This run uses the ASAP7 PDK with modified .lib files. The gates' delay, capacitance and power values were changed, so the results differ from those of the original ASAP7. The other PDK files (.lef, .gds, wire RC) are unchanged.

===== config.mk =====
export PLATFORM = asap7
export DESIGN_NAME = mult_share_arbiter_flat
export DESIGN_NICKNAME = d
export VERILOG_FILES = /design/src/rtl/mult_share_arbiter_pkg.sv /design/src/rtl/mult_share_arbiter_if.sv /design/src/rtl/mult_share_arbiter_rr_arbiter.sv /design/src/rtl/mult_share_arbiter.sv /design/src/flat_wrapper.sv
export SDC_FILE = /design/constraint.sdc
export NUM_CORES = 1
export LEC_CHECK = 0
export BC_NLDM_LIB_FILES = /design/modified/asap7sc7p5t_AO_RVT_FF_nldm_211120.lib /design/modified/asap7sc7p5t_INVBUF_RVT_FF_nldm_220122.lib /design/modified/asap7sc7p5t_OA_RVT_FF_nldm_211120.lib /design/modified/asap7sc7p5t_SIMPLE_RVT_FF_nldm_211120.lib /design/modified/asap7sc7p5t_SEQ_RVT_FF_nldm_220123.lib
export BUFFER_PORTS_ARGS = -buffer_cell BUFx2_ASAP7_75t_R
export CAP_MARGIN = 0
export CORE_ASPECT_RATIO = 1.1
export CORE_MARGIN = 1
export CORE_UTILIZATION = 48
export CORNER = BC
export CTS_BUF_LIST = BUFx16f_ASAP7_75t_R
export DETAILED_ROUTE_END_ITERATION = 12
export GPL_ROUTABILITY_DRIVEN = 0
export PLACE_DENSITY = 0.84
export SYNTH_ARGS = -nofsm -noshare
export SYNTH_HDL_FRONTEND = slang
export SYNTH_HIERARCHICAL = 1
export SYNTH_MINIMUM_KEEP_SIZE = 0
export SYNTH_SLANG_ARGS = --single-unit

===== constraint.sdc =====
# times in ps, capacitances in fF
create_clock -name clk -period 600 [get_ports clk]
set_clock_uncertainty 10 [all_clocks]
set_input_delay 30 -clock clk [delete_from_list [all_inputs] [get_ports clk]]
set_output_delay 30 -clock clk [all_outputs]
set_load 2 [all_outputs]

===== src/rtl/mult_share_arbiter_pkg.sv =====
// mult_arb_pkg: shared types and defaults for mult_share_arbiter.
//   NUM_REQ_DEF / WIDTH_DEF / MUL_LAT_DEF : default parameter values
//   TAG_ID_W                              : id field width in a tag (covers up to 8 requesters)
//   id_w()                                : index width needed for n requesters
//   tag_t                                 : in-flight tag {valid, id}
package mult_arb_pkg;

  localparam int NUM_REQ_DEF = 4;
  localparam int WIDTH_DEF   = 16;
  localparam int MUL_LAT_DEF = 0;
  localparam int TAG_ID_W    = 3;

  function automatic int id_w(input int n);
    return (n <= 2) ? 1 : $clog2(n);
  endfunction

  typedef struct packed {
    logic                valid;
    logic [TAG_ID_W-1:0] id;
  } tag_t;

endpackage


===== src/rtl/mult_share_arbiter_if.sv =====
// mult_share_arbiter_if: requester, response and multiplier-core signals.
//   req_valid/req_ready/req_a/req_b : requester side (operand i at [i*WIDTH +: WIDTH])
//   rsp_valid/rsp_data              : one-hot response pulse and product
//   mul_a/mul_b/mul_p               : operands to and product from the shared core
// Handshake: a requester transfers its operands in a cycle where req_valid[i] and
// req_ready[i] are both high; req_ready is combinational and may only be high while
// req_valid is high. Responses carry no ready and cannot be stalled.
// modport slave  : the arbiter view
// modport master : the requesters + core view
interface mult_share_arbiter_if
  import mult_arb_pkg::*;
#(
  parameter int NUM_REQ = NUM_REQ_DEF,
  parameter int WIDTH   = WIDTH_DEF
);
  logic [NUM_REQ-1:0]       req_valid;
  logic [NUM_REQ-1:0]       req_ready;
  logic [NUM_REQ*WIDTH-1:0] req_a;
  logic [NUM_REQ*WIDTH-1:0] req_b;
  logic [WIDTH-1:0]         mul_a;
  logic [WIDTH-1:0]         mul_b;
  logic [2*WIDTH-1:0]       mul_p;
  logic [NUM_REQ-1:0]       rsp_valid;
  logic [2*WIDTH-1:0]       rsp_data;

  modport slave (
    input  req_valid, req_a, req_b, mul_p,
    output req_ready, mul_a, mul_b, rsp_valid, rsp_data
  );

  modport master (
    output req_valid, req_a, req_b, mul_p,
    input  req_ready, mul_a, mul_b, rsp_valid, rsp_data
  );
endinterface


===== src/rtl/mult_share_arbiter_rr_arbiter.sv =====
// rr_arbiter: round-robin grant over NUM_REQ requesters.
//   clk, rst_n : clock, async active-low reset
//   i_en       : 0 suppresses all grants
//   i_req      : request vector
//   i_hs       : a handshake happened this cycle; pointer moves to o_idx
//   o_grant    : one-hot grant (zero when no request or i_en=0)
//   o_idx      : index of the granted requester
// The pointer holds the last granted index; search starts one past it.
module rr_arbiter #(
  parameter int NUM_REQ = 4,
  parameter int ID_W    = 2
) (
  input  logic               clk,
  input  logic               rst_n,
  input  logic               i_en,
  input  logic [NUM_REQ-1:0] i_req,
  input  logic               i_hs,
  output logic [NUM_REQ-1:0] o_grant,
  output logic [ID_W-1:0]    o_idx
);
  logic [ID_W-1:0] r_ptr;
  logic [ID_W-1:0] w_cand;
  logic            w_found;

  always_comb begin
    o_grant = '0;
    o_idx   = '0;
    w_cand  = '0;
    w_found = 1'b0;
    for (int k = 1; k <= NUM_REQ; k++) begin
      w_cand = ID_W'((int'(r_ptr) + k) % NUM_REQ);
      if (!w_found && i_en && i_req[w_cand]) begin
        w_found = 1'b1;
        o_idx   = w_cand;
      end
    end
    o_grant[o_idx] = w_found;
  end

  always_ff @(posedge clk or negedge rst_n) begin
    if (!rst_n) begin
      r_ptr <= ID_W'(NUM_REQ - 1);
    end else if (i_hs) begin
      r_ptr <= o_idx;
    end
  end
endmodule


===== src/rtl/mult_share_arbiter.sv =====
// mult_share_arbiter: shares one external WIDTH x WIDTH unsigned multiplier
// between NUM_REQ requesters, one issue per cycle, fully pipelined.
//   clk, rst_n : clock, async active-low reset
//   en         : 1 allows new grants; in-flight ops always complete
//   bus        : mult_share_arbiter_if.slave (requests, responses, core operands/product)
//   busy       : any tag stage valid or a response pulse this cycle
//   perf_cnt   : per-requester saturating handshake counters, 32 bits each
// Optional feature: define MULT_ARB_PERF_EN to build the perf counters;
// otherwise perf_cnt is tied to zero.
// MUL_LAT is the core latency in clock edges from mul_a/mul_b to mul_p.
module mult_share_arbiter
  import mult_arb_pkg::*;
#(
  parameter int NUM_REQ = NUM_REQ_DEF,
  parameter int WIDTH   = WIDTH_DEF,
  parameter int MUL_LAT = MUL_LAT_DEF
) (
  input  logic                  clk,
  input  logic                  rst_n,
  input  logic                  en,
  mult_share_arbiter_if.slave   bus,
  output logic                  busy,
  output logic [NUM_REQ*32-1:0] perf_cnt
);
  localparam int ID_W = id_w(NUM_REQ);

  logic [NUM_REQ-1:0] w_grant;
  logic [ID_W-1:0]    w_idx;
  logic               w_hs;
  logic [NUM_REQ-1:0] w_onehot;
  logic               w_tag_busy;

  logic [WIDTH-1:0]   r_mul_a;
  logic [WIDTH-1:0]   r_mul_b;
  tag_t               r_tag [MUL_LAT+1];
  logic [NUM_REQ-1:0] r_rsp_valid;
  logic [2*WIDTH-1:0] r_rsp_data;

  rr_arbiter #(.NUM_REQ(NUM_REQ), .ID_W(ID_W)) u_rr (
    .clk     (clk),
    .rst_n   (rst_n),
    .i_en    (en),
    .i_req   (bus.req_valid),
    .i_hs    (w_hs),
    .o_grant (w_grant),
    .o_idx   (w_idx)
  );

  assign bus.req_ready = w_grant;
  assign w_hs          = |(bus.req_valid & w_grant);

  // Operands hold their last value when nothing is issued.
  always_ff @(posedge clk or negedge rst_n) begin
    if (!rst_n) begin
      r_mul_a <= '0;
      r_mul_b <= '0;
    end else if (w_hs) begin
      r_mul_a <= bus.req_a[w_idx*WIDTH +: WIDTH];
      r_mul_b <= bus.req_b[w_idx*WIDTH +: WIDTH];
    end
  end

  assign bus.mul_a = r_mul_a;
  assign bus.mul_b = r_mul_b;

  // Tag pipeline mirrors the core latency so stage MUL_LAT lines up with mul_p.
  always_ff @(posedge clk or negedge rst_n) begin
    if (!rst_n) begin
      for (int k = 0; k <= MUL_LAT; k++) r_tag[k] <= '0;
    end else begin
      r_tag[0].valid <= w_hs;
      r_tag[0].id    <= w_hs ? TAG_ID_W'(w_idx) : '0;
      for (int k = 1; k <= MUL_LAT; k++) r_tag[k] <= r_tag[k-1];
    end
  end

  assign w_onehot = NUM_REQ'(1) << r_tag[MUL_LAT].id;

  always_ff @(posedge clk or negedge rst_n) begin
    if (!rst_n) begin
      r_rsp_valid <= '0;
      r_rsp_data  <= '0;
    end else if (r_tag[MUL_LAT].valid) begin
      r_rsp_valid <= w_onehot;
      r_rsp_data  <= bus.mul_p;
    end else begin
      r_rsp_valid <= '0;
    end
  end

  assign bus.rsp_valid = r_rsp_valid;
  assign bus.rsp_data  = r_rsp_data;

  always_comb begin
    w_tag_busy = 1'b0;
    for (int k = 0; k <= MUL_LAT; k++) w_tag_busy = w_tag_busy | r_tag[k].valid;
  end

  assign busy = w_tag_busy | (|r_rsp_valid);

`ifdef MULT_ARB_PERF_EN
  logic [31:0] r_perf [NUM_REQ];

  always_ff @(posedge clk or negedge rst_n) begin
    if (!rst_n) begin
      for (int i = 0; i < NUM_REQ; i++) r_perf[i] <= '0;
    end else begin
      for (int i = 0; i < NUM_REQ; i++) begin
        if (w_hs && w_grant[i] && (r_perf[i] != 32'hFFFF_FFFF)) r_perf[i] <= r_perf[i] + 32'd1;
      end
    end
  end

  for (genvar g = 0; g < NUM_REQ; g++) begin : g_perf
    assign perf_cnt[g*32 +: 32] = r_perf[g];
  end
`else
  assign perf_cnt = '0;
`endif
endmodule


===== src/flat_wrapper.sv =====
// flat-port wrapper written by rule: the top's interface ports become plain ports
module mult_share_arbiter_flat import mult_arb_pkg::*;
#(
  parameter int NUM_REQ = NUM_REQ_DEF,
  parameter int WIDTH   = WIDTH_DEF,
  parameter int MUL_LAT = MUL_LAT_DEF
)
  (clk, rst_n, en, busy, perf_cnt, bus_req_valid, bus_req_a, bus_req_b, bus_mul_p, bus_req_ready, bus_mul_a, bus_mul_b, bus_rsp_valid, bus_rsp_data);
  mult_share_arbiter_if #(.NUM_REQ(NUM_REQ), .WIDTH(WIDTH)) bus_i ();
  input  logic clk;
  input  logic rst_n;
  input  logic en;
  output logic busy;
  output logic [NUM_REQ*32-1:0] perf_cnt;
  input wire logic [$bits(bus_i.req_valid)-1:0] bus_req_valid;
  input wire logic [$bits(bus_i.req_a)-1:0] bus_req_a;
  input wire logic [$bits(bus_i.req_b)-1:0] bus_req_b;
  input wire logic [$bits(bus_i.mul_p)-1:0] bus_mul_p;
  output wire logic [$bits(bus_i.req_ready)-1:0] bus_req_ready;
  output wire logic [$bits(bus_i.mul_a)-1:0] bus_mul_a;
  output wire logic [$bits(bus_i.mul_b)-1:0] bus_mul_b;
  output wire logic [$bits(bus_i.rsp_valid)-1:0] bus_rsp_valid;
  output wire logic [$bits(bus_i.rsp_data)-1:0] bus_rsp_data;
  assign bus_i.req_valid = bus_req_valid;
  assign bus_i.req_a = bus_req_a;
  assign bus_i.req_b = bus_req_b;
  assign bus_i.mul_p = bus_mul_p;
  assign bus_req_ready = bus_i.req_ready;
  assign bus_mul_a = bus_i.mul_a;
  assign bus_mul_b = bus_i.mul_b;
  assign bus_rsp_valid = bus_i.rsp_valid;
  assign bus_rsp_data = bus_i.rsp_data;
  mult_share_arbiter #(.NUM_REQ(NUM_REQ), .WIDTH(WIDTH), .MUL_LAT(MUL_LAT)) u_core (.clk(clk), .rst_n(rst_n), .en(en), .bus(bus_i), .busy(busy), .perf_cnt(perf_cnt));
endmodule

===== asap7_excerpts/config.mk =====
# From asap7/config.mk (excerpt)
# The design's config.mk overrides what is set with ?=.
export DONT_USE_CELLS          = *x1p*_ASAP7* *xp*_ASAP7*
export DONT_USE_CELLS          += SDF* ICG*
export MIN_ROUTING_LAYER       ?= M2
export MIN_CLK_ROUTING_LAYER   ?= M4
export MAX_ROUTING_LAYER       ?= M7

===== asap7_excerpts/tech.lef =====
# From asap7/lef/asap7_tech_1x_201209.lef (excerpt)
LAYER M2
  TYPE ROUTING ;
  DIRECTION HORIZONTAL ;
  WIDTH 0.018 ;
  PITCH 0.045 0.036 ;
END M2
LAYER M3
  TYPE ROUTING ;
  DIRECTION VERTICAL ;
  PITCH 0.036 ;
  WIDTH 0.018 ;
END M3
LAYER M4
  TYPE ROUTING ;
  DIRECTION HORIZONTAL ;
  PITCH 0.048 ;
  WIDTH 0.024 ;
END M4
LAYER M5
  TYPE ROUTING ;
  DIRECTION VERTICAL ;
  PITCH 0.048 ;
  WIDTH 0.024 ;
END M5
LAYER M6
  TYPE ROUTING ;
  DIRECTION HORIZONTAL ;
  PITCH 0.064 ;
  WIDTH 0.032 ;
END M6
LAYER M7
  TYPE ROUTING ;
  DIRECTION VERTICAL ;
  PITCH 0.064 ;
  WIDTH 0.032 ;
  TYPE ROUTING ;
  DIRECTION VERTICAL ;
END M7
# From asap7/lef/asap7sc7p5t_28_R_1x_220121a.lef (excerpt)
SITE asap7sc7p5t
  CLASS CORE ;
  SIZE 0.054 BY 0.270 ;
END asap7sc7p5t

===== asap7_excerpts/setRC.tcl =====
# From asap7/setRC.tcl (excerpt)
# Resistance in kohm and capacitance in fF, per um of wire. Final timing uses extracted values instead.
set_layer_rc -layer M2 -resistance 4.62311E-02 -capacitance 1.84542E-01
set_layer_rc -layer M3 -resistance 3.63251E-02 -capacitance 1.53955E-01
set_layer_rc -layer M4 -resistance 2.03083E-02 -capacitance 1.89434E-01
set_layer_rc -layer M5 -resistance 1.93005E-02 -capacitance 1.71593E-01
set_layer_rc -layer M6 -resistance 1.18619E-02 -capacitance 1.76146E-01
set_layer_rc -layer M7 -resistance 1.25311E-02 -capacitance 1.47030E-01
set_wire_rc -signal -resistance 3.23151E-02 -capacitance 1.73323E-01
set_wire_rc -clock -resistance 5.13971E-02 -capacitance 1.44549E-01

===== asap7_excerpts/modified/cells.lib =====
/* Modified .lib (not the original ASAP7 values) */
/* An excerpt, not the whole library; the values are the modified ones that the flow read. Cells:
   for some kinds of gate, the type with the most total area after synthesis of the first run. It
   also covers part of the worst setup path after synthesis of the first run. Delay tables are given
   for some arcs of that path, cut to the rows and columns near its slews and loads. The other
   tables are samples, cut to their first index points. Units and nominal conditions, the same in
   each file, are given once. Everything else is left out. */
/* /design/modified/asap7sc7p5t_AO_RVT_FF_nldm_211120.lib (modified) */
library (asap7sc7p5t_AO_RVT_FF_nldm_211120) {
  delay_model : table_lookup;
  capacitive_load_unit (1,ff);
  leakage_power_unit : "1pW";
  time_unit : "1ps";
  voltage_unit : "1V";
  nom_voltage : 0.77;
  lu_table_template (delay_template_7x7_x1) {
    variable_1 : input_net_transition;
    variable_2 : total_output_net_capacitance;
  }
  power_lut_template (power_template_7x7_x1) {
    variable_1 : input_transition_time;
    variable_2 : total_output_net_capacitance;
  }
  cell (AO211x2_ASAP7_75t_R) {
    area : 0.23328;
    leakage_power () {
      value : 224.525;
    }
    pin (Y) {
      direction : output;
      function : "(A1 * A2) + (B) + (C)";
      internal_power () {
        related_pin : "C";
        when : "(!A1 * !A2 * !B)";
        rise_power (power_template_7x7_x1) {
          index_1 ("5, 10, 20");
          index_2 ("1.44, 2.88, 5.76");
          values ( \
            "0.156398, 0.164079, 0.173555", \
            "0.147343, 0.154463, 0.163925", \
            "0.139187, 0.143838, 0.150983" \
          );
        }
      }
    }
    pin (A1) {
      direction : input;
      capacitance : 1.16888;
      rise_capacitance : 1.15066;
      fall_capacitance : 1.16888;
    }
    pin (A2) {
      direction : input;
      capacitance : 1.10762;
      rise_capacitance : 1.0971;
      fall_capacitance : 1.10762;
    }
    pin (B) {
      direction : input;
      capacitance : 1.05743;
      rise_capacitance : 1.03951;
      fall_capacitance : 1.05743;
    }
    pin (C) {
      direction : input;
      capacitance : 1.10456;
      rise_capacitance : 1.10456;
      fall_capacitance : 1.10221;
    }
  }
  cell (AO21x2_ASAP7_75t_R) {
    area : 0.10206;
    pin (Y) {
      direction : output;
      function : "(A1 * A2) + (B)";
      timing () {
        related_pin : "A1";
        timing_sense : positive_unate;
        timing_type : combinational;
        cell_rise (delay_template_7x7_x1) {
          index_1 ("10, 20");
          index_2 ("2.88, 5.76, 11.52");
          values ( \
            "19.7286, 24.3885, 32.8816", \
            "21.5896, 26.2512, 34.7301" \
          );
        }
      }
    }
    pin (A1) {
      direction : input;
      capacitance : 0.724973;
      rise_capacitance : 0.724973;
      fall_capacitance : 0.717101;
    }
    pin (A2) {
      direction : input;
      capacitance : 0.743603;
      rise_capacitance : 0.743514;
      fall_capacitance : 0.743603;
    }
    pin (B) {
      direction : input;
      capacitance : 0.743899;
      rise_capacitance : 0.735481;
      fall_capacitance : 0.743899;
    }
  }
}
/* /design/modified/asap7sc7p5t_INVBUF_RVT_FF_nldm_220122.lib (modified) */
library (asap7sc7p5t_INVBUF_RVT_FF_nldm_211120) {
  lu_table_template (delay_template_7x7_x1) {
    variable_1 : input_net_transition;
    variable_2 : total_output_net_capacitance;
  }
  power_lut_template (power_template_7x7_x1) {
    variable_1 : input_transition_time;
    variable_2 : total_output_net_capacitance;
  }
  cell (BUFx2_ASAP7_75t_R) {
    area : 0.0729;
    leakage_power () {
      value : 114.812;
    }
    pin (Y) {
      direction : output;
      function : "A";
      internal_power () {
        related_pin : "A";
        rise_power (power_template_7x7_x1) {
          index_1 ("5, 10, 20");
          index_2 ("1.44, 2.88");
          values ( \
            "0.182499, 0.190827", \
            "0.177036, 0.184288", \
            "0.172398, 0.177465" \
          );
        }
      }
    }
    pin (A) {
      direction : input;
      capacitance : 0.536649;
      rise_capacitance : 0.536649;
      fall_capacitance : 0.536337;
    }
  }
  cell (BUFx6f_ASAP7_75t_R) {
    area : 0.1458;
    pin (Y) {
      direction : output;
      function : "A";
      timing () {
        related_pin : "A";
        timing_sense : positive_unate;
        timing_type : combinational;
        cell_rise (delay_template_7x7_x1) {
          index_1 ("20, 40, 80");
          index_2 ("5.76, 11.52, 23.04, 46.08");
          values ( \
            "23.6301, 27.6953, 35.2371, 49.7576", \
            "28.5245, 32.6915, 40.2306, 54.8208", \
            "34.9304, 39.2366, 46.7875, 61.2017" \
          );
        }
      }
    }
    pin (A) {
      direction : input;
      capacitance : 1.23984;
      rise_capacitance : 1.23984;
      fall_capacitance : 1.23655;
    }
  }
  cell (INVx1_ASAP7_75t_R) {
    area : 0.04374;
    leakage_power () {
      value : 88.0637;
    }
    pin (Y) {
      direction : output;
      function : "!A";
      timing () {
        related_pin : "A";
        timing_sense : negative_unate;
        timing_type : combinational;
        cell_rise (delay_template_7x7_x1) {
          index_1 ("20, 40, 80");
          index_2 ("1.44, 2.88, 5.76");
          values ( \
            "16.4075, 22.8255, 33.6226", \
            "21.8484, 30.4458, 43.4642", \
            "29.5221, 40.9826, 58.5087" \
          );
        }
      }
    }
    pin (A) {
      direction : input;
      capacitance : 0.834134;
      rise_capacitance : 0.834087;
      fall_capacitance : 0.834134;
    }
  }
}
/* /design/modified/asap7sc7p5t_OA_RVT_FF_nldm_211120.lib (modified) */
library (asap7sc7p5t_OA_RVT_FF_nldm_211120) {
  lu_table_template (delay_template_7x7_x1) {
    variable_1 : input_net_transition;
    variable_2 : total_output_net_capacitance;
  }
  cell (OA21x2_ASAP7_75t_R) {
    area : 0.10206;
    leakage_power () {
      value : 237.97;
    }
    pin (Y) {
      direction : output;
      function : "(A1 * B) + (A2 * B)";
      timing () {
        related_pin : "A2";
        timing_sense : positive_unate;
        timing_type : combinational;
        cell_fall (delay_template_7x7_x1) {
          index_1 ("10, 20");
          index_2 ("2.88, 5.76");
          values ( \
            "25.2807, 30.307", \
            "28.955, 33.9698" \
          );
        }
      }
    }
    pin (A1) {
      direction : input;
      capacitance : 0.791497;
      rise_capacitance : 0.780954;
      fall_capacitance : 0.791497;
    }
    pin (A2) {
      direction : input;
      capacitance : 0.830067;
      rise_capacitance : 0.830067;
      fall_capacitance : 0.829979;
    }
    pin (B) {
      direction : input;
      capacitance : 0.814491;
      rise_capacitance : 0.814491;
      fall_capacitance : 0.805443;
    }
  }
}
/* /design/modified/asap7sc7p5t_SIMPLE_RVT_FF_nldm_211120.lib (modified) */
library (asap7sc7p5t_SIMPLE_RVT_FF_nldm_250407) {
  lu_table_template (delay_template_7x7) {
    variable_1 : input_net_transition;
    variable_2 : total_output_net_capacitance;
  }
  cell (AND2x2_ASAP7_75t_R) {
    area : 0.08748;
    cell_leakage_power : 167.243;
    leakage_power () {
      value : 167.243;
    }
    pin (Y) {
      direction : output;
      function : "(A * B)";
    }
    pin (A) {
      direction : input;
      capacitance : 0.537251;
      rise_capacitance : 0.537251;
      fall_capacitance : 0.526524;
    }
    pin (B) {
      direction : input;
      capacitance : 0.54816;
      rise_capacitance : 0.547332;
      fall_capacitance : 0.54816;
    }
  }
  cell (AND2x4_ASAP7_75t_R) {
    area : 0.1458;
    pin (Y) {
      direction : output;
      function : "(A * B)";
      timing () {
        related_pin : "B";
        timing_sense : positive_unate;
        timing_type : combinational;
        cell_rise (delay_template_7x7) {
          index_1 ("20, 40");
          index_2 ("2.88, 5.76");
          values ( \
            "24.4141, 27.7983", \
            "28.9381, 32.3695" \
          );
        }
      }
    }
    pin (A) {
      direction : input;
      capacitance : 1.07188;
      rise_capacitance : 1.07188;
      fall_capacitance : 1.0504;
    }
    pin (B) {
      direction : input;
      capacitance : 1.03293;
      rise_capacitance : 1.0311;
      fall_capacitance : 1.03293;
    }
  }
  cell (NAND2x2_ASAP7_75t_R) {
    area : 0.1458;
    cell_leakage_power : 227.833;
    leakage_power () {
      value : 227.833;
    }
    pin (Y) {
      direction : output;
      function : "(!A) + (!B)";
      timing () {
        related_pin : "B";
        timing_sense : negative_unate;
        timing_type : combinational;
        cell_rise (delay_template_7x7) {
          index_1 ("10, 20, 40, 80");
          index_2 ("5.76, 11.52, 23.04");
          values ( \
            "18.548, 28.8259, 49.0802", \
            "22.9918, 33.3036, 53.6114", \
            "30.2918, 42.3779, 62.7842", \
            "40.7526, 56.6354, 80.9821" \
          );
        }
      }
    }
    pin (A) {
      direction : input;
      capacitance : 2.87575;
      rise_capacitance : 2.87575;
      fall_capacitance : 2.78958;
    }
    pin (B) {
      direction : input;
      capacitance : 3.04381;
      rise_capacitance : 3.03859;
      fall_capacitance : 3.04381;
    }
  }
  cell (NOR2x1_ASAP7_75t_R) {
    area : 0.08748;
    cell_leakage_power : 117.893;
    leakage_power () {
      value : 117.893;
    }
    pin (Y) {
      direction : output;
      function : "(!A * !B)";
      timing () {
        related_pin : "A";
        timing_sense : negative_unate;
        timing_type : combinational;
        cell_rise (delay_template_7x7) {
          index_1 ("5, 10, 20");
          index_2 ("0.72, 1.44");
          values ( \
            "7.75681, 9.91643", \
            "9.1501, 11.3786", \
            "10.9451, 13.6021" \
          );
        }
      }
    }
    pin (A) {
      direction : input;
      capacitance : 1.31822;
      rise_capacitance : 1.27383;
      fall_capacitance : 1.31822;
    }
    pin (B) {
      direction : input;
      capacitance : 1.33607;
      rise_capacitance : 1.33607;
      fall_capacitance : 1.3337;
    }
  }
  cell (OR2x4_ASAP7_75t_R) {
    area : 0.11664;
    cell_leakage_power : 264.662;
    leakage_power () {
      value : 264.662;
    }
    pin (Y) {
      direction : output;
      function : "(A) + (B)";
      timing () {
        related_pin : "A";
        timing_sense : positive_unate;
        timing_type : combinational;
        cell_rise (delay_template_7x7) {
          index_1 ("5, 10, 20");
          index_2 ("2.88, 5.76, 11.52");
          values ( \
            "19.4475, 22.1631, 26.7489", \
            "21.0465, 23.7647, 28.3441", \
            "24.2564, 26.9718, 31.5508" \
          );
        }
      }
    }
    pin (A) {
      direction : input;
      capacitance : 0.693349;
      rise_capacitance : 0.678549;
      fall_capacitance : 0.693349;
    }
    pin (B) {
      direction : input;
      capacitance : 0.692027;
      rise_capacitance : 0.692027;
      fall_capacitance : 0.691331;
    }
  }
  cell (TIEHIx1_ASAP7_75t_R) {
    area : 0.04374;
    cell_leakage_power : 2.09293;
    leakage_power () {
      value : 2.09293;
    }
    pin (H) {
      direction : output;
      function : "1";
    }
  }
}
/* /design/modified/asap7sc7p5t_SEQ_RVT_FF_nldm_220123.lib (modified) */
library (asap7sc7p5t_SEQ_RVT_FF_nldm_220123) {
  lu_table_template (delay_template_7x7) {
    variable_1 : input_net_transition;
    variable_2 : total_output_net_capacitance;
  }
  power_lut_template (passive_power_template_7x1) {
    variable_1 : input_transition_time;
  }
  cell (DFFASRHQNx1_ASAP7_75t_R) {
    area : 0.37908;
    leakage_power () {
      value : 276.473;
    }
    pin (QN) {
      direction : output;
      function : "IQN";
      timing () {
        related_pin : "CLK";
        timing_sense : non_unate;
        timing_type : rising_edge;
        cell_fall (delay_template_7x7) {
          index_1 ("5, 10");
          index_2 ("2.88, 5.76");
          values ( \
            "65.9268, 79.5098", \
            "68.0952, 81.6741" \
          );
        }
      }
    }
    pin (CLK) {
      direction : input;
      capacitance : 0.452837;
      rise_capacitance : 0.452837;
      fall_capacitance : 0.452662;
      internal_power () {
        when : "(!D * !RESETN * !SETN * !QN)";
        rise_power (passive_power_template_7x1) {
          index_1 ("5, 10");
          values ( \
            "0.38133, 0.375812" \
          );
        }
      }
    }
    pin (D) {
      direction : input;
      capacitance : 0.561086;
      rise_capacitance : 0.561086;
      fall_capacitance : 0.55846;
    }
    pin (RESETN) {
      direction : input;
      capacitance : 0.722618;
      rise_capacitance : 0.722618;
      fall_capacitance : 0.720273;
    }
    pin (SETN) {
      direction : input;
      capacitance : 1.04801;
      rise_capacitance : 1.0459;
      fall_capacitance : 1.04801;
    }
    ff (IQN,IQNN) {
      clear : "!SETN";
      clocked_on : "CLK";
      next_state : "!D";
      preset : "!RESETN";
    }
  }
}

The following results are with the modified .lib, not the original.
---- After elaboration in Yosys (flattened, before gate mapping) ----
Cells that the tools add are included.
cells by class
  add/sub/neg operators ................... 4
  multiply operators ...................... 0
  div/mod/pow operators ................... 0
  order comparisons ....................... 6
  equality and inequality tests ........... 0
  shift operators ......................... 3
  mux-type cells .......................... 20
  bitwise operators ....................... 3
  reduce and logical (&&, ||, !) cells .... 13
operators with widths
  cell                                                                    number
  64-bit by 7-bit indexed part select with 16-bit output                  2
  2-bit by 3-bit < comparator with 1-bit output (second input constant)   5
  2-bit 2-to-1 mux                                                        5
  1-bit 2-to-1 mux                                                        9
  4-bit AND                                                               2
  1-bit binary-select mux with 2-bit select                               4
  1-bit logical AND                                                       8
  4-bit OR reduction                                                      2
  2-bit by 1-bit adder with 2-bit output (second input constant)          2
  2-bit adder (second input constant)                                     2
  4-bit 2-to-1 mux                                                        1
  1-bit by 3-bit left shift with 4-bit output (first input constant)      1
  1-bit logical NOT                                                       3
  1-bit demux with 2-bit select                                           1
  2-bit by 1-bit >= comparator with 1-bit output (second input constant)  1
  1-bit bitwise OR                                                        1
storage, ports and cells
  flip-flop bits (word level) ............. 74
  bits in latches ......................... 0
  bits in writable memories ............... 0
  bits in read-only memories .............. 0
  input port bits ......................... 167
  output and inout bits ................... 201
  logic and storage cells ................. 56
  memories ................................ 0

---- Logic depth before layout (Yosys ltp) ----
Gate-level depths: netlist of the first run.
  depth in word-level cells ............... 25
  depth in mapped cells ................... 14

---- Modules after synthesis ----
Netlist of the first run, hierarchy kept.
by module, submodules not included
  module              instances  cells each  area an instance (um2)
  mult_share_arbiter  1          578         80.467
  rr_arbiter          1          57          6.634

---- Worst setup path before layout of the first run ----
No wires, ideal clock.
  path kind ............................... reg2reg
  from .................................... register u_core.u_rr.r_ptr[0]
  to ...................................... register u_core.u_rr.r_ptr[1]
  setup time .............................. 20.9 ps
  arrival ................................. 421.6 ps
  setup slack ............................. 147.5 ps
  cell stages (with the launch flop) ...... 15
  buffers on the path ..................... 2
  cell sequence ........................... DFFASRHQNx1 INVx1 BUFx6f AO21x2 AND4x2 AOI211x1 OA21x2 INVx4 AND2x4 AOI22x1 NAND2x2 BUFx6f INVx1 NAND2x1 OA21x2
between the ends
  word-level cells in the longest chain between the ends .. 24
  elaborated cells on any way between the ends .. 38
  those cells by class .................... add/sub: 4; order compare: 2; mux: 18; bitwise: 2; reduce/logical: 12
RTL lines
  what                                       RTL line                             text
  start, declared                            mult_share_arbiter_rr_arbiter.sv:21  logic [ID_W-1:0] r_ptr;
  start signal, assigned                     mult_share_arbiter_rr_arbiter.sv:42  r_ptr <= ID_W'(NUM_REQ - 1);
  start signal, assigned                     mult_share_arbiter_rr_arbiter.sv:44  r_ptr <= o_idx;
  2-bit by 1-bit adder with 2-bit output     mult_share_arbiter_rr_arbiter.sv:31  w_cand = ID_W'((int'(r_ptr) + k) % NUM_REQ);
  1-bit binary-select mux with 2-bit select  mult_share_arbiter_rr_arbiter.sv:32  if (!w_found && i_en && i_req[w_cand]) begin
  1-bit 2-to-1 mux (implied by the code)     mult_share_arbiter_rr_arbiter.sv:32
  1-bit logical AND                          mult_share_arbiter_rr_arbiter.sv:32
  1-bit 2-to-1 mux                           mult_share_arbiter_rr_arbiter.sv:32
  1-bit logical NOT                          mult_share_arbiter_rr_arbiter.sv:32
  1-bit logical AND (2 in series)            mult_share_arbiter_rr_arbiter.sv:32
  1-bit 2-to-1 mux                           mult_share_arbiter_rr_arbiter.sv:32
  [8 not listed]                             --
  named net u_core.w_idx[1]                  mult_share_arbiter.sv:28             logic [ID_W-1:0] w_idx;
  [1 not listed]                             --
  1-bit logical AND (implied by the code)    mult_share_arbiter_rr_arbiter.sv:37  o_grant[o_idx] = w_found;
  1-bit 2-to-1 mux (implied by the code)     mult_share_arbiter_rr_arbiter.sv:37
  1-bit demux with 2-bit select (*)          mult_share_arbiter_rr_arbiter.sv:37
  4-bit AND (no line) (*)                    --
  named net bus_req_ready[3]                 flat_wrapper.sv:19                   output wire logic [$bits(bus_i.req_ready)-1:0] bus_req_ready;
  4-bit AND (*)                              mult_share_arbiter.sv:50             assign w_hs = |(bus.req_valid & w_grant);
  4-bit OR reduction (*)                     mult_share_arbiter.sv:50
  named net u_core.w_hs                      mult_share_arbiter.sv:29             logic w_hs;
Mark *: on every way through the listed nets, which the timed path passes. The rest lies on a longest branch. The select of a mux whose other input is x is not followed.
A chain may end at the register's enable or synchronous reset.

---- Worst setup path in the final report of the first run ----
  from .................................... register u_core.u_rr.r_ptr[1]
  to ...................................... register u_core.r_mul_a[9], in the netlist u_core/bus.mul_a[9]
between the ends
  word-level cells in the longest chain between the ends .. 24
  elaborated cells on any way between the ends .. 39
  those cells by class .................... add/sub: 4; order compare: 2; shift: 1; mux: 18; bitwise: 2; reduce/logical: 12
RTL lines
  what                                                                                                                                          RTL line                             text
  2-bit by 1-bit adder with 2-bit output                                                                                                        mult_share_arbiter_rr_arbiter.sv:31
  1-bit binary-select mux with 2-bit select                                                                                                     mult_share_arbiter_rr_arbiter.sv:32
  1-bit 2-to-1 mux (implied by the code)                                                                                                        mult_share_arbiter_rr_arbiter.sv:32
  1-bit logical AND                                                                                                                             mult_share_arbiter_rr_arbiter.sv:32
  1-bit 2-to-1 mux                                                                                                                              mult_share_arbiter_rr_arbiter.sv:32
  1-bit logical NOT                                                                                                                             mult_share_arbiter_rr_arbiter.sv:32
  1-bit logical AND (2 in series)                                                                                                               mult_share_arbiter_rr_arbiter.sv:32
  1-bit 2-to-1 mux                                                                                                                              mult_share_arbiter_rr_arbiter.sv:32
  [8 not listed]                                                                                                                                --
  named net u_core.w_idx[1]                                                                                                                     mult_share_arbiter.sv:28
  2-bit by 3-bit < comparator with 1-bit output (implied by the code) / 2-bit by 1-bit >= comparator with 1-bit output (equally long branches)  mult_share_arbiter_rr_arbiter.sv:37
  1-bit logical AND (implied by the code)                                                                                                       mult_share_arbiter_rr_arbiter.sv:37
  1-bit 2-to-1 mux (implied by the code)                                                                                                        mult_share_arbiter_rr_arbiter.sv:37
  1-bit demux with 2-bit select                                                                                                                 mult_share_arbiter_rr_arbiter.sv:37
  4-bit AND (no line)                                                                                                                           --
  4-bit AND                                                                                                                                     mult_share_arbiter.sv:50
  4-bit OR reduction                                                                                                                            mult_share_arbiter.sv:50
  end signal, assigned                                                                                                                          mult_share_arbiter.sv:58             r_mul_a <= bus.req_a[w_idx*WIDTH +: WIDTH];
  end, declared                                                                                                                                 mult_share_arbiter.sv:33             logic [WIDTH-1:0] r_mul_a;
Marks and branches as above.

---- The excerpt's cells in the synthesized netlist of the first run ----
instances and area
  cell              number  area of all instances (um2)
  DFFASRHQNx1       73      27.673
  AO211x2           64      14.930
  BUFx2             145     10.570
  AND2x2            103     9.010
  INVx1             75      3.280
  BUFx6f            8       1.166
  OA21x2            9       0.919
  AND2x4            3       0.437
  OR2x4             3       0.350
  AO21x2            2       0.204
  NOR2x1            2       0.175
  NAND2x2           1       0.146
  TIEHIx1           2       0.087
  other types (21)  145     18.152
  total             635     87.101

---- Slew, load and delay along the worst setup path after synthesis of the first run ----
No wires, ideal clock.
start of the path
  path kind ............................... reg2reg
  launch clock arrival .................... 0.0 ps
arc by arc
  cell         timing arc  transitions  slew at the input (ps)  fanout  output load (fF)  arc delay (ps)  arrival at the output (ps)
  DFFASRHQNx1  CLK->QN     rise->fall   0.0                     4       3.46              66.5            66.5
  INVx1        A->Y        fall->rise   41.7                    3       2.61              29.3            95.8
  BUFx6f       A->Y        rise->rise   36.2                    10      9.84              30.5            126.3
  AO21x2       A1->Y       rise->rise   19.4                    4       4.10              23.5            149.7
  AND4x2       A->Y        rise->rise   17.5                    1       1.24              35.8            185.6
  AOI211x1     C->Y        rise->fall   15.2                    1       0.83              9.3             194.8
  OA21x2       A2->Y       fall->fall   19.8                    3       4.23              31.2            226.1
  INVx4        A->Y        fall->rise   18.3                    6       7.10              17.0            243.0
  AND2x4       B->Y        rise->rise   21.5                    2       3.44              25.4            268.4
  AOI22x1      B2->Y       rise->fall   12.9                    6       5.86              21.7            290.1
  NAND2x2      B->Y        fall->rise   36.1                    8       9.10              35.7            325.8
  BUFx6f       A->Y        rise->rise   48.7                    12      14.82             36.3            362.0
  INVx1        A->Y        rise->fall   26.7                    3       3.06              23.1            385.1
  NAND2x1      B->Y        fall->rise   29.3                    1       0.81              15.8            401.0
  OA21x2       B->Y        rise->rise   17.6                    1       0.56              20.7            421.6
end of the path
  arrival ................................. 421.6 ps
  required time ........................... 569.1 ps
  setup slack ............................. 147.5 ps

The following results are with the modified .lib, not the original.
==> summary.md, run 1 <==
| Metric | Value |
|---|---|
| First-pass GRT wire length | `3380 um` |
| CP Max Fanout | `35` |
| Worst setup EP type | `flop` |
| Die footprint | `239 um2` |
| Delay of the slowest critical-path stage | `94 ps` |
| Clock-pin slew on the worst setup and hold paths | `11 ps` |
| Number of hold buffers added after cts | `120` |
| Cells after Synth | `635` |
| Worst EP required | `624 ps` |
| Post-CTS sizing | `0` |
| Util after Layout | `64.6%` |
| Root buf cell | `BUFx16f` |
| Io pins | `368` |
| Setup TNS | `0 ps` |
| Site row count | `52` |
| Area of the multi-input gates | `42.5 um2` |
| Crit share post-route | `88.2%` |
| Worst path bufs/invs | `4` |
| DR iter-0 viols | `181` |
| Synth warnings | `34` |
| RSZ-0062 raised after global routing | `false` |
| VDD IR max | `0.00545 V` |
| PnR worst setup slack | `71.0 ps` |
| Family with the most delay on the worst path | `compound AO/OA/AOI/OAI gates` |
| 1st-pass router iterations | `3` |
| Routed len/inst | `1.89 um` |
| H-tree levels | `3` |
| FF+latch count, synth | `73` |
| Fillers | `819` |
| Seq. cell area | `27.7 um2` |
| Number of global-route vias before repair | `6775` |
| Wire length on M4 | `288 um` |
| Placement-stage worst setup slack | `101 ps` |
| DPL Wire Length | `1600 um` |
| WL final | `2180 um` |
| Ordered list of cells on the worst path | `OA211x2 -> OA21x2 -> AO21x2 -> AOI211x1 -> OA21x2 -> INVx4 -> INVx3 -> BUFx3 -> AO211x2 -> AO31x2 -> BUFx2` |
| Max Freq | `1.89 GHz` |
| Max-slew headroom | `23.0%` |
| Yosys top cell area share | `31.8%` |
| Crit-path slowest cell | `DFFASRHQNx1` |
| Maxcap violations | `0` |
| DRT M2 WL | `687 um` |
| Setup violators final | `0` |
| Area contributors post-synth | `DFFASRHQNx1 32%, AO211x2 17%, BUFx2 12%` |
| Yosys top cell by area | `DFFASRHQNx1` |
| Hold Vio Cnt, Final | `0` |
| CP startpoint kind | `flop` |
| Area growth, synth to finish | `33.2%` |
| Syn_area_per_cell | `0.137 um2` |
| Starting Density | `48.5%` |
| Grt total ovfl | `0` |
| Core area | `180 um2` |
| Synthesized cell area | `87.1 um2` |
| Setup bufs post-CTS | `0` |
| IO buf count | `239` |
| Via density | `5.91` |
| Global Route Usage Sum | `10.9%` |
| Least-Margin Pin Slew | `246 ps` |
| Ant. Diodes | `0` |
| Largest net degree at the start of global routing | `43` |
| DRC | `0` |
| Finished Cell Area | `116 um2` |
| Number of nets at the end of the flow | `1212` |
| Arrival time worst endpoint | `553 ps` |
| Clk Latency, worst-skew pair | `51 ps` |
| Placed Area | `104 um2` |
| Share of cells above drive strength 1 | `58.1%` |
| Most frequent cells in the layout | `359 x BUFx2, 128 x TIELOx1, 103 x AND2x2` |
| Pwr/cell area | `15300 mW/mm2` |
| DR vias | `6822` |
| Final ANT Viol Nets | `0` |
| CTS Sinks | `73` |
| Cell variety after synth | `34` |
| Die X | `14.8 um` |
| Status | `complete, no violations` |
| Final slew viol count | `0` |
| TritonCTS buffer count | `9` |
| Commonest non-fill, non-tap cell in the layout | `BUFx2` |
| Die Ht | `16.1 um` |
| Seq/Total Area, Yosys | `31.8%` |
| HP Class | `input pin to flop` |
| CP dominant cell by count | `OA21x2` |
| Wire length on M3 | `1020 um` |
| Max Root-Sink Buffers | `2` |
| Min cycle time layout | `529 ps` |
| TritonCTS clock tree | `built` |
| Critical path class | `flop to flop` |
| Leakage | `88.2 nW` |
## cell usage after synthesis
cell type	number
AND2x2	103
AND2x4	3
AND3x1	38
AND4x2	1
AND5x1	1
AO211x2	64
AO21x1	33
AO21x2	2
AO221x2	1
AO31x2	32
AOI211x1	1
AOI21x1	1
AOI22x1	4
BUFx2	145
BUFx3	11
BUFx4f	4
BUFx6f	8
DFFASRHQNx1	73
INVx1	75
INVx2	1
INVx3	3
INVx4	1
NAND2x1	1
NAND2x2	1
NOR2x1	2
OA211x2	4
OA21x2	9
OAI21x1	3
OAI22x1	2
OR2x2	1
OR2x4	3
OR3x1	1
TIEHIx1	2
TIELOx1	1
## logic make-up (layout without fill, tap and decap cells)
family                 count (synthesis)  in the layout  share of synthesized area [%]
buffers and inverters                248            465                           19.3
AO/OA/AOI/OAI                        156            156                           32.8
AND/OR/NAND/NOR                      155            155                           16.0
flip-flops                            73             73                           31.8
other                                  3            201                          0.151
## through the flow
step	cells	hold WS, ps	total power, W
5_1_grt	1154	1.35	0.00184
6_report	1154	2.56	0.00178
2_1_floorplan	833	-16.4	0.00137
3_3_place_gp	1018	35.6	0.00150
4_1_cts	1154	0.146	0.00178
3_5_place_dp	1018	35.8	0.00152
## worst min-delay path, delay by kind of cell
kind	cells	cell delay [ps]
AO/OA/AOI/OAI	2	34
buffers and inverters	1	16
## registers in the layout, indices dropped and copies added, names as in the netlist
register and cells:
u_core/bus.mul_a 16, u_core/w_tag_busy 1, u_core/r_tag 2, u_core/bus.rsp_valid 4
u_core/u_rr/r_ptr 2, u_core/bus.mul_b 16, u_core/bus.rsp_data 32
## final timing paths
kind | from | end | slack [ps] | depth (start not counted)
setup reg to reg | u_core/u_rr/r_ptr[1] | u_core/bus.mul_a[9] | 71 | 11
min in group asynchronous | rst_n | u_core/bus.mul_b[12] | 9 | 2
setup / recovery | u_core/u_rr/r_ptr[1] | u_core/bus.mul_a[9] | 71 | 11
hold / removal | bus_req_a[1] | u_core/bus.mul_a[1] | 3 | 3
max in group asynchronous | rst_n | u_core/bus.rsp_data[4] | 463 | 3
hold reg to reg | u_core/r_tag[1] | u_core/bus.rsp_valid[1] | 56 | 1
## layer usage
metal / vias up / GRT usage (%) / part of all wire (%)
M6: 0 / 0 / 0
M3: 644 / 21.4 / 47
M7: - / 0 / 0
M5: 0 / 5.51 / 8.7
M1: 2585 / - / -
M4: 224 / 5.32 / 13
M2: 3369 / 21.4 / 31
## where the power goes
group / switching, W / internal [W]
logic: 0.000651 / 0.000537
clock network: 0.0000735 / 0.000113
registers: 0.0000472 / 0.000359
## final cells by class
| type | count | area share, % |
|---|---|---|
| inverter | 80 | 3.14 |
| clock inverter | 7 | 0.302 |
| tap | 104 | 2.61 |
| clock buffer | 9 | 2.49 |
| timing repair buffer | 369 | 23.4 |
| multi-input combinational | 311 | 36.6 |
| sequential | 73 | 23.9 |
| tie | 201 | 7.58 |
(Power assumes the default switching activity.)
==> run 2, diff against run 1 <==
--- a/config.mk
+++ b/config.mk
@@ -10,12 +10,12 @@
 export CAP_MARGIN = 0
 export CORE_ASPECT_RATIO = 1.1
 export CORE_MARGIN = 1
-export CORE_UTILIZATION = 48
+export CORE_UTILIZATION = 40
 export CORNER = BC
 export CTS_BUF_LIST = BUFx16f_ASAP7_75t_R
 export DETAILED_ROUTE_END_ITERATION = 12
 export GPL_ROUTABILITY_DRIVEN = 0
-export PLACE_DENSITY = 0.84
+export PLACE_DENSITY = 0.72
 export SYNTH_ARGS = -nofsm -noshare
 export SYNTH_HDL_FRONTEND = slang
 export SYNTH_HIERARCHICAL = 1
The following results are with the modified .lib, not the original.
==> run 2 against run 1 <==
  * Core utilization fell by 10 points
  * Critical path depth rose by 1
  * Combinational power barely moved
  * Critical path type unchanged
  * Global-route usage decreased by 1.8 points
  * Sequential share of layout area is 0.21 points lower
  * Routed wire length shrank 2.4%
  * First-iteration DRC count is 33% lower
  * Register-to-register slack worse by 32 ps
==> summary.md, run 2 (same netlist as run 1, synthesis figures left out) <==
| Metric | Value |
|---|---|
| Part of the power in the clock network | `10.7% (+0.2 points)` |
| Global Route Usage Sum | `9.06% (-1.8 points)` |
| Wire length on M3 | `968 um (-4.9%)` |
| HP Start | `bus_req_a[19]` |
| Worst EP required | `622 ps (about the same)` |
| Commonest non-fill, non-tap cell in the layout | `BUFx2` |
| Hold Vio Cnt, Final | `0 (unchanged)` |
| DR iter-0 viols | `121 (-33%)` |
| Wire length on M4 | `238 um (-17%)` |
| Crit-path slowest cell | `DFFASRHQNx1` |
| Grt total ovfl | `0 (unchanged)` |
| WHS | `2.71 ps (+0.152 ps)` |
| Family with the most delay on the worst path | `compound AO/OA/AOI/OAI gates` |
| DRC | `0 (unchanged)` |
| WL final | `2130 um (-2.4%)` |
| CTS Sinks | `73 (unchanged)` |
| Largest net degree at the start of global routing | `53 (+23%)` |
| First-pass GRT wire length | `3290 um (-2.6%)` |
| Pwr/cell area | `15300 mW/mm2 (-0.15%)` |
| Clk Latency, worst-skew pair | `51 ps (about the same)` |
| Maxcap violations | `0 (unchanged)` |
| Setup bufs post-CTS | `0 (unchanged)` |
| Root buf cell | `BUFx16f` |
| Io pins | `368 (unchanged)` |
| TritonCTS buffer count | `9 (unchanged)` |
| Worst setup EP type | `flop` |
| Core area | `216 um2 (+20%)` |
| Placed Instances | `1029 (+1.1%)` |
| Number of nets at the end of the flow | `1220 (+0.66%)` |
| Least-Margin Pin Slew | `173 ps (-73.1 ps)` |
| Number of global-route vias before repair | `6862 (+1.3%)` |
| Area growth, synth to finish | `34.4%` |
| Leakage | `89.0 nW (+0.84%)` |
| Routed len/inst | `1.82 um (-3.9%)` |
| Worst R2R End | `u_core/bus.mul_b[11]` |
| Fillers | `1110 (+36%)` |
| Design Power | `0.00179 W (+0.72%)` |
| Final ANT Viol Nets | `0 (unchanged)` |
| WHS Endpoint | `u_core/bus.mul_a[3]` |
| Sw frac | `43.2% (-0.13 points)` |
| Internal reg-to-reg setup slack | `39 ps (-32 ps)` |
| Ordered list of cells on the worst path | `INVx1 -> OA211x2 -> OA21x2 -> AO221x2 -> OA21x2 -> INVx4 -> AND2x4 -> AOI22x1 -> NAND2x2 -> BUFx6f -> AO31x2 -> BUFx2` |
| DR vias | `6780 (-0.62%)` |
| Die Ht | `17.5 um (+8.4%)` |
| Max Root-Sink Buffers | `2 (unchanged)` |
| VDD IR max | `0.00478 V (-12%)` |
| Via density | `5.78 (-2.1%)` |
| DPL Wire Length | `1600 um (about the same)` |
| 1st-pass router iterations | `3 (unchanged)` |
| H-tree levels | `3 (unchanged)` |
| Flop pwr share | `22.2% (-0.6 points)` |
| DRT M2 WL | `700 um (+1.9%)` |
| Ant. Diodes | `0 (unchanged)` |
| Crit share post-route | `93.5% (+5.3 points)` |
| Die footprint | `281 um2 (+17%)` |
| Most frequent cells in the layout | `366 x BUFx2, 128 x TIELOx1, 103 x AND2x2` |
| Site row count | `57 (+9.6%)` |
| Worst path bufs/invs | `4 (unchanged)` |
| CP startpoint kind | `flop` |
| R2R depth | `12 (+1)` |
| Internal power | `0.00102 W (+0.96%)` |
| CP Max Fanout | `22 (-37%)` |
| Min cycle time layout | `561 ps (+32.0 ps)` |
| RSZ-0062 raised after global routing | `false` |
| Delay of the slowest critical-path stage | `85 ps (-8 ps)` |
| WHS Path Cells | `3 (unchanged)` |
| Die X | `16.1 um (+8.3%)` |
| Starting Density | `40.3% (-8.2 points)` |
| CP dominant cell by count | `OA21x2` |
| IO buf count | `239 (unchanged)` |
| Max Freq | `1.78 GHz (-5.7%)` |
| NetSw | `0.000775 W (+0.41%)` |
| Arrival time worst endpoint | `583 ps (+31 ps)` |
| Final std cells w/o fill | `1172 (+1.6%)` |
| Max FFs per register | `32 (unchanged)` |
| Comb pwr share | `67.1% (+0.4 points)` |
| HP Class | `input pin to flop` |
| Max-slew headroom | `45.8% (+23 points)` |
| Critical path class | `flop to flop` |
| Origin of the critical flop-to-flop path | `u_core/u_rr/r_ptr[0]` |
| TritonCTS clock tree | `built` |
| Setup violators final | `0 (unchanged)` |
| Clock-pin slew on the worst setup and hold paths | `12 ps (about the same)` |
| Final slew viol count | `0 (unchanged)` |
| Setup TNS | `0 ps (unchanged)` |
| Share of cells above drive strength 1 | `58.6% (+0.51 points)` |
| Status | `complete, no violations` |
-- run 2: power by group through the flow --
stage | clock (W) | sequential, W | combinational [W]
2_1_floorplan | 0 | 0.000394 | 0.000980
3_3_place_gp | 0 | 0.000401 | 0.00110
3_5_place_dp | 0 | 0.000402 | 0.00111
4_1_cts | 0.000196 | 0.000398 | 0.00121
5_1_grt | 0.000201 | 0.000402 | 0.00126
6_report | 0.000193 | 0.000398 | 0.00120
-- run 2: stage by stage --
step	utilization [%]	worst slack [ps]	area, um2
3_3_place_gp	48.4	73.1	104
2_1_floorplan	-	147	95.8
5_1_grt	54.2	20.7	117
6_report	54.2	39.0	117
4_1_cts	54.2	43.5	117
3_5_place_dp	48.4	65.7	104
-- run 2: layer usage --
metal | part of all wire, % | track usage [%]
M7 | 0 | 0
M6 | 0 | 0
M5 | 11 | 5.87
M4 | 11 | 4.17
M3 | 45 | 17.3
M2 | 33 | 17.6
-- run 2: repair_timing --
action,in CTS,in global routing
endpoints found under the hold margin,81,0
resized for setup,0,0
hold buffers,127,0
-- run 2: how the worst max path moves through the flow --
stage                                    start                   end  slack, ps  cells after the start
final                     u_core/u_rr/r_ptr[0]  u_core/bus.mul_b[11]         39                     12
after global placement    u_core/u_rr/r_ptr[0]   u_core/bus.mul_b[3]         73                     11
after detailed placement  u_core/u_rr/r_ptr[0]   u_core/bus.mul_b[9]         66                     11
after CTS                 u_core/u_rr/r_ptr[0]   u_core/bus.mul_b[9]         44                     12
after floorplan           u_core/u_rr/r_ptr[0]  u_core/u_rr/r_ptr[1]        147                     14
after global routing      u_core/u_rr/r_ptr[0]   u_core/bus.mul_b[3]         21                     11
-- run 2: layout make-up --
type	instances	area, um2	area share [%]
clock buffer	9	2.89	2.47
inverter	80	3.65	3.11
sequential	73	27.7	23.6
tie	201	8.79	7.51
timing repair buffer	377	27.8	23.8
clock inverter	7	0.408	0.349
multi-input combinational	311	42.5	36.3
tap	114	3.32	2.84
-- run 2: tightest hold or removal path, delay by kind of cell --
kind                   cells  cell delay (ps)
AOI/OAI and AO/OA          2               35
buffers and inverters      1               16
